<file path="src/rtl/store64_stream.sv">
// store64_stream: serializes 64-bit little-endian Keccak lanes into exactly i_len output bytes.
// Ports:
//   i_clk, i_rst                     clock and synchronous active-high reset
//   i_start, i_len                   request pulse and byte count, taken only in IDLE
//   i_lane_valid, i_lane, o_lane_ready   lane input handshake
//   o_byte_valid, o_byte, o_byte_last, i_byte_ready   byte output handshake
//   o_busy, o_done                   not-idle flag and one-cycle completion pulse
module store64_stream #(
    parameter int BW_DATA = 64,
    parameter int BW_BYTE = 8,
    parameter int BW_LEN  = 16
) (
    input  logic               i_clk,
    input  logic               i_rst,
    input  logic               i_start,
    input  logic [BW_LEN-1:0]  i_len,
    input  logic               i_lane_valid,
    input  logic [BW_DATA-1:0] i_lane,
    output logic               o_lane_ready,
    output logic               o_byte_valid,
    output logic [BW_BYTE-1:0] o_byte,
    output logic               o_byte_last,
    input  logic               i_byte_ready,
    output logic               o_busy,
    output logic               o_done
);
    typedef enum logic [1:0] {IDLE, LOAD, EMIT, DONE} state_t;
    state_t             state_q, state_d;
    logic [BW_LEN-1:0]  rem_q, rem_d;
    logic [2:0]         idx_q, idx_d;
    logic [BW_DATA-1:0] shreg_q, shreg_d;
    always_comb begin
        state_d = state_q;
        rem_d   = rem_q;
        idx_d   = idx_q;
        shreg_d = shreg_q;
        unique case (state_q)
            IDLE: if (i_start) begin
                state_d = (i_len == '0) ? DONE : LOAD;
                rem_d   = i_len;
            end
            LOAD: if (i_lane_valid) begin
                shreg_d = i_lane;
                idx_d   = 3'd0;
                state_d = EMIT;
            end
            // Finishing the request takes priority over fetching another lane,
            // so surplus bytes of a partial final lane are simply dropped.
            EMIT: if (i_byte_ready) begin
                shreg_d = shreg_q >> BW_BYTE;
                idx_d   = idx_q + 3'd1;
                rem_d   = rem_q - BW_LEN'(1);
                state_d = (rem_q == BW_LEN'(1)) ? DONE : (idx_q == 3'd7) ? LOAD : EMIT;
            end
            DONE: state_d = IDLE;
            default: state_d = IDLE;
        endcase
    end
    always_ff @(posedge i_clk) begin
        if (i_rst) begin
            state_q <= IDLE;
            rem_q   <= '0;
            idx_q   <= '0;
            shreg_q <= '0;
        end else begin
            state_q <= state_d;
            rem_q   <= rem_d;
            idx_q   <= idx_d;
            shreg_q <= shreg_d;
        end
    end
    assign o_lane_ready = state_q == LOAD;
    assign o_byte_valid = state_q == EMIT;
    assign o_byte       = (state_q == EMIT) ? shreg_q[BW_BYTE-1:0] : '0;
    assign o_byte_last  = (state_q == EMIT) && (rem_q == BW_LEN'(1));
    assign o_busy       = state_q != IDLE;
    assign o_done       = state_q == DONE;
endmodule

</file>
<file path="config.mk">
export PLATFORM = asap7
export DESIGN_NAME = store64_stream
export DESIGN_NICKNAME = d
export VERILOG_FILES = /design/src/rtl/store64_stream.sv
export SDC_FILE = /design/constraint.sdc
export NUM_CORES = 1
export LEC_CHECK = 0
export ABC_AREA = 1
export BUFFER_PORTS_ARGS = -buffer_cell BUFx4_ASAP7_75t_R
export CAP_MARGIN = 10
export CELL_PAD_IN_SITES_DETAIL_PLACEMENT = 0
export CELL_PAD_IN_SITES_GLOBAL_PLACEMENT = 1
export CORE_MARGIN = 1
export CORE_UTILIZATION = 41
export CORNER = WC
export DETAILED_ROUTE_END_ITERATION = 6
export PLACE_DENSITY_LB_ADDON = 0.1
export SLEW_MARGIN = 20
export SYNTH_ARGS = -nofsm -noshare
export SYNTH_HDL_FRONTEND = slang
export SYNTH_SLANG_ARGS = --single-unit
</file>
<file path="constraint.sdc">
# times in ps, capacitances in fF
create_clock -name i_clk -period 380 [get_ports i_clk]
set_input_delay 38 -clock i_clk [delete_from_list [all_inputs] [get_ports i_clk]]
set_output_delay 38 -clock i_clk [all_outputs]
set_load 1 [all_outputs]
</file>
# ---- Word-level counts from Yosys, hierarchy flattened
# Cells that the tools add are included.
dict set report totals {
  elab_cells 40
  input_bits 85
  mem_bits_rw 0
  romBits 0
  latchBits 0
  memories 0
  reg_bits 85
}
dict set report op_classes {
  bitwise 0
  shift 0
  order_cmp 0
  mul 0
  mux 17
  reduce_logical 9
  div 0
  add_sub_neg 2
  eq_ne 8
}
# operator n
set op_table {}
lappend op_table {{$mux 64} 2}
lappend op_table {{$pmux 64 s2} 1}
lappend op_table {{$mux 16} 2}
lappend op_table {{$pmux 16 s2} 1}
lappend op_table {{$eq 16x1->1 const B} 1}
lappend op_table {{$logic_not 16->1} 1}
lappend op_table {{$sub 16x1->16 const B} 1}
lappend op_table {{$mux 2} 6}
lappend op_table {{$reduce_and 3->1} 3}
lappend op_table {{$mux 8} 1}
lappend op_table {{$pmux 2 s4} 1}
lappend op_table {{$mux 3} 2}
lappend op_table {{$pmux 3 s2} 1}
lappend op_table {{$reduce_bool 2->1} 3}
lappend op_table {{$eq 2x2->1 const B} 2}
lappend op_table {{$ne 2x2->1 const B} 2}
lappend op_table {{$add 3x1->3 const B} 1}
lappend op_table {{$eq 3x3->1 const B} 1}
lappend op_table {{$eq 2x1->1 const B} 1}
lappend op_table {{$logic_not 2->1} 1}
lappend op_table {{$ne 2x1->1 const B} 1}
lappend op_table {{$logic_and 1x1->1} 1}

# ---- Logic depth before layout (Yosys ltp)
dict set report logic_depth {
  ltp_word 5
  mapped_depth 11
  depth_no_buf 9
}

# ---- Least setup slack after synthesis
# No wires, ideal clock.
dict set report synth_timing {
  kind {flip-flop to flip-flop}
  startpoint {register state_q[0]}
  endpoint {register rem_q[9]}
  t_arrival_ps 371.8
  setup_time_ps 30.0
  synth_period_minus_slack_ps 401.8
  slack_ps -21.8
  t_required_ps 350.0
  stages_incl_launch_ff 12
  path_cell_list {DFFHQNx1 > BUFx12f > INVx5 > NOR2x2 > NAND2x2 > OAI21x1 > INVx2 > BUFx6f > AOI21x1 > INVx2 > NOR2x1 > NOR2x2}
}
dict set report synth_between {
  elab_chain_cells 3
}
# element line_no
set synth_lines {}
lappend synth_lines {{from (decl)} 28} ;# state_t state_q, state_d;
lappend synth_lines {{from (signal assigned)} 66} ;# state_q <= state_d;
lappend synth_lines {{$eq 2x2->1 / $logic_not 2->1 (equally long branches)} 37} ;# unique case (state_q)
lappend synth_lines {{$ne 2x1->1 (no line) (tied with other cells)} --}
lappend synth_lines {{$reduce_and 3->1 (no line)} --}
lappend synth_lines {{to (signal assigned)} 67} ;# rem_q <= rem_d;
lappend synth_lines {{to (decl)} 29} ;# logic [BW_LEN-1:0] rem_q, rem_d;
# Several ways; a longest one is shown, not always the timed one.
# A chain may end at the register's enable or synchronous reset.

# ---- Final worst setup path
dict set report layout_timing {
  startpoint {register state_q[1]}
  endpoint {register shreg_q[33]}
}
dict set report layout_between {
  elab_chain_cells 3
}
# element line_no
set layout_lines {}
lappend layout_lines {{$eq 2x2->1 / $eq 2x1->1 (equally long branches)} 37}
lappend layout_lines {{$ne 2x1->1 (no line) (tied with other cells)} --}
lappend layout_lines {{$reduce_and 3->1 (no line)} --}
lappend layout_lines {{to (signal assigned)} 69} ;# shreg_q <= shreg_d;
lappend layout_lines {{to (decl)} 31} ;# logic [BW_DATA-1:0] shreg_q, shreg_d;
# Several ways; a longest one is shown, not always the timed one.

==> flow_metrics.env <==
export IMPL_die_width_um=16.0
export IMPL_design_die_area_um2=255
export IMPL_crit_start="state_q[1]"
export IMPL_vias=5445
export IMPL_peakVddDrop_uv=4540
export IMPL_clk_latency_ps=95
export IMPL_hold_viol_final=0
export IMPL_synth_warning_count=1
export IMPL_drt_iter0_drc=88
export IMPL_synthSimpleGateAreaFrac_pct=26.1
export IMPL_drive_above_1_share_pct=45.0
export IMPL_final_antenna_net_count=0
export IMPL_crit_end="shreg_q[33]"
export IMPL_multi_input_area_um2=41.0
export IMPL_die_h_um=16.0
export IMPL_worst_setup_path_type="reg2reg"
export IMPL_grt_m2_usage_pct=16.7
export IMPL_report_final_setup_viol=94
export IMPL_worstPathRequired_ps=471
export IMPL_cts_clk_slew_worst_paths_ps=41
export IMPL_nNetsFinal=818
export IMPL_synth_xor_xnor_area_share_pct=0.601
export IMPL_rrSetupSlack_ps=-40
export IMPL_dp_cells=773
export IMPL_fin_area_um2=95.1
export IMPL_start_kind="flip-flop"
export IMPL_cp_top_family="buffers and inverters"
export IMPL_initial_core_util_pct=41.8
export IMPL_diodes=0
export IMPL_tns_ps=-2707
export IMPL_relSlewSlack_pct=69.3
export IMPL_nFillCells=1024
export IMPL_area_delta_synth_final_pct=18.7
export IMPL_yosysUniqueCellTypes=33
export IMPL_gr_total_overflow=0
export IMPL_grt_pass1_vias=5015
export IMPL_synthAdderAreaFrac_pct=0
export IMPL_grt_pass1_wl_um=2400
export IMPL_placed_area_um2=85.2
export IMPL_cts_root_buf="BUFx4"
export IMPL_fin_cells=840
export IMPL_routedWlPerCell_um=1.94
export IMPL_fin_crit_sh_pct=111
export IMPL_tightest_slew_ps=98.3
export IMPL_rows=51
export IMPL_reg2reg_from="state_q[1]"
export IMPL_layout_commonest_cell="BUFx4"
export IMPL_async_flop_share_pct=0
export IMPL_synth_seq_area_share_pct=30.9
export IMPL_use_m3_pct=13.6
export IMPL_worst_path_buf_inv=6
export IMPL_violations="negative setup slack"
export IMPL_crit_slowest_cell="DFFHQNx1"
export IMPL_wirelength_um=1630
export IMPL_hold_class="in2reg"
export IMPL_timing_fmax_ghz=2.38
export IMPL_h_tree_depth=3
export IMPL_core_um2=192
export IMPL_rr_worst_depth=11
export IMPL_power_total_w=0.00143
export IMPL_status="complete, but fails checks"
export IMPL_r2r_end="shreg_q[33]"
export IMPL_numCtsBuffers=9
export IMPL_worstSetupPathDepth=11
export IMPL_cp_cell_sequence="BUFx6f -> INVx8 -> BUFx3 -> NOR2x2 -> BUFx3 -> NAND2x2 -> BUFx3 -> AND2x6 -> BUFx12f -> NAND2x1 -> OA211x2"
export IMPL_drv_cap=0
export IMPL_power_density_mw_per_mm2=15000
export IMPL_grt_max_degree=35
export IMPL_final_setup_worst_slack_ps=-40.2
export IMPL_final_cell_mix="BUFx4, NAND2x1, NOR2x1"
export IMPL_skew_ps=6.36
export IMPL_cts_sinks=85
export IMPL_vias_per_cell=6.48
export IMPL_arrival_ps=511
export IMPL_drv_slew=0
export IMPL_synth_area_leaders="DFFHQNx1, NAND2x1, NOR2x1"
export IMPL_drc=0
export IMPL_path_max_fanout=8
export IMPL_dp_hpwl_um=1110
export IMPL_synth_flop_cell="DFFHQNx1"
export IMPL_max_stage_delay_ps=86
export IMPL_globalRoutem4Util_pct=1.71
export IMPL_syn_instance_count=629
export IMPL_cts_tree="done"
export IMPL_cp_common_cell="BUFx3"
export IMPL_port_buffers=97
export IMPL_p_leak_nw=1270
export IMPL_seqCellArea_um2=24.8
export IMPL_avgSynthCellArea_um2=0.127
export IMPL_synth_top_area_share_pct=30.9
export IMPL_busiest_layer="M2"
export IMPL_post_route_util_pct=49.6
export IMPL_gp_congestion=0.520
export IMPL_synth_seq_cells=85
export IMPL_critPathCaptureType="flip-flop"
export IMPL_min_period_ps=420
export IMPL_rsz0062_at_grt="true"
export IMPL_synth_comb_area_leader="simple AND/OR/NAND/NOR gates"
export IMPL_num_io_pins=98
export IMPL_dr_pass1_iters=4
export IMPL_synth_largest_area_cell="DFFHQNx1"
export IMPL_synth_area_um2=80.1
export IMPL_track_usage_pct=7.18
export IMPL_syn_nets=714
export IMPL_clockBufferDepth=2
export IMPL_synth_compound_area_share_pct=24.0
## cell type report
cell class                      count  area share [%]
Clock buffer                       13            1.89
Inverter                           23            1.39
Clock inverter                      3           0.276
Multi-Input combinational cell    414            43.1
Tap cell                          102            3.13
Sequential cell                    85            26.1
Timing Repair Buffer              200            24.1
## synthesized netlist by cell type, types with 2 or more instances
cell / instances
NAND2x1: 92
NOR2x1: 89
DFFHQNx1: 85
AO21x1: 70
OA211x2: 65
BUFx6f: 51
BUFx2: 34
INVx1: 19
OAI21x1: 17
OA21x2: 15
BUFx3: 14
AOI21x1: 13
AND2x2: 12
BUFx12f: 8
OR3x1: 6
AND3x1: 5
NAND2x2: 4
NOR2x2: 4
OR4x1: 4
NAND3x1: 3
XOR2x2: 3
AND2x4: 2
BUFx4f: 2
INVx2: 2
OR2x2: 2
## metrics by stage
stage / hold slack [ps] / setup slack, ps
2_1_floorplan: 58.8 / -20.4
3_3_place_gp: 86.9 / 1.09
3_5_place_dp: 89.4 / 1.01
4_1_cts: 1.82 / -43.9
5_1_grt: 0.203 / -55.2
6_report: 4.58 / -40.2
## routing by layer
layer / wire length (µm) / share of wire (%) / vias to the layer above
M2: 703 / 43 / 2924
M3: 764 / 47 / 217
M7: 0 / 0 / -
M6: 0 / 0 / 0
M4: 87 / 5.4 / 59
M5: 70 / 4.3 / 0
M1: - / - / 2245
## state kept, by name, summed over array words and instances, names as in the netlist
signal and flops:
state_q 2, rem_q 16, idx_q 3, shreg_q 64
## tightest hold or removal path, cell delays in order
cell and delay, ps:
BUFx2 19, BUFx4 48, AOI21x1 18
## what timing repair did
action,4_1_cts,5_1_grt
pin swaps,4,5
gates cloned,2,16
resized for setup,25,49
setup buffers,10,21
hold buffers,2,0
endpoints found under the hold margin,8,0
endpoints found under the setup margin,40,94
## cells by family after synthesis
| logic type | count (synthesis) |
|---|---|
| buffers and inverters | 132 |
| AND/OR/NAND/NOR | 226 |
| flip-flops | 85 |
| XOR/XNOR | 3 |
| AO/OA/AOI/OAI | 183 |
## power by group
| group | total, W | switching [W] | internal [W] | leakage, nW |
|---|---|---|---|---|
| Clock | 0.000149 | 0.0000757 | 0.0000734 | 37.0 |
| Combinational | 0.000860 | 0.000391 | 0.000468 | 1010 |
| Sequential | 0.000420 | 0.0000644 | 0.000355 | 230 |
| Total | 0.00143 | 0.000531 | 0.000897 | 1270 |
## how the worst min path moves through the flow
stage                      endpoint  slack (ps)     start  cells after the start
after floorplan            rem_q[2]          59  i_len[2]                      2
after global placement     idx_q[1]          87  idx_q[1]                      1
after detailed placement  rem_q[13]          89     i_rst                      2
after CTS                  rem_q[8]           2  i_len[8]                      4
after global routing      rem_q[11]         0.2     i_rst                      3
final                     rem_q[11]           5     i_rst                      3
Power figures use the tool's default switching activity.
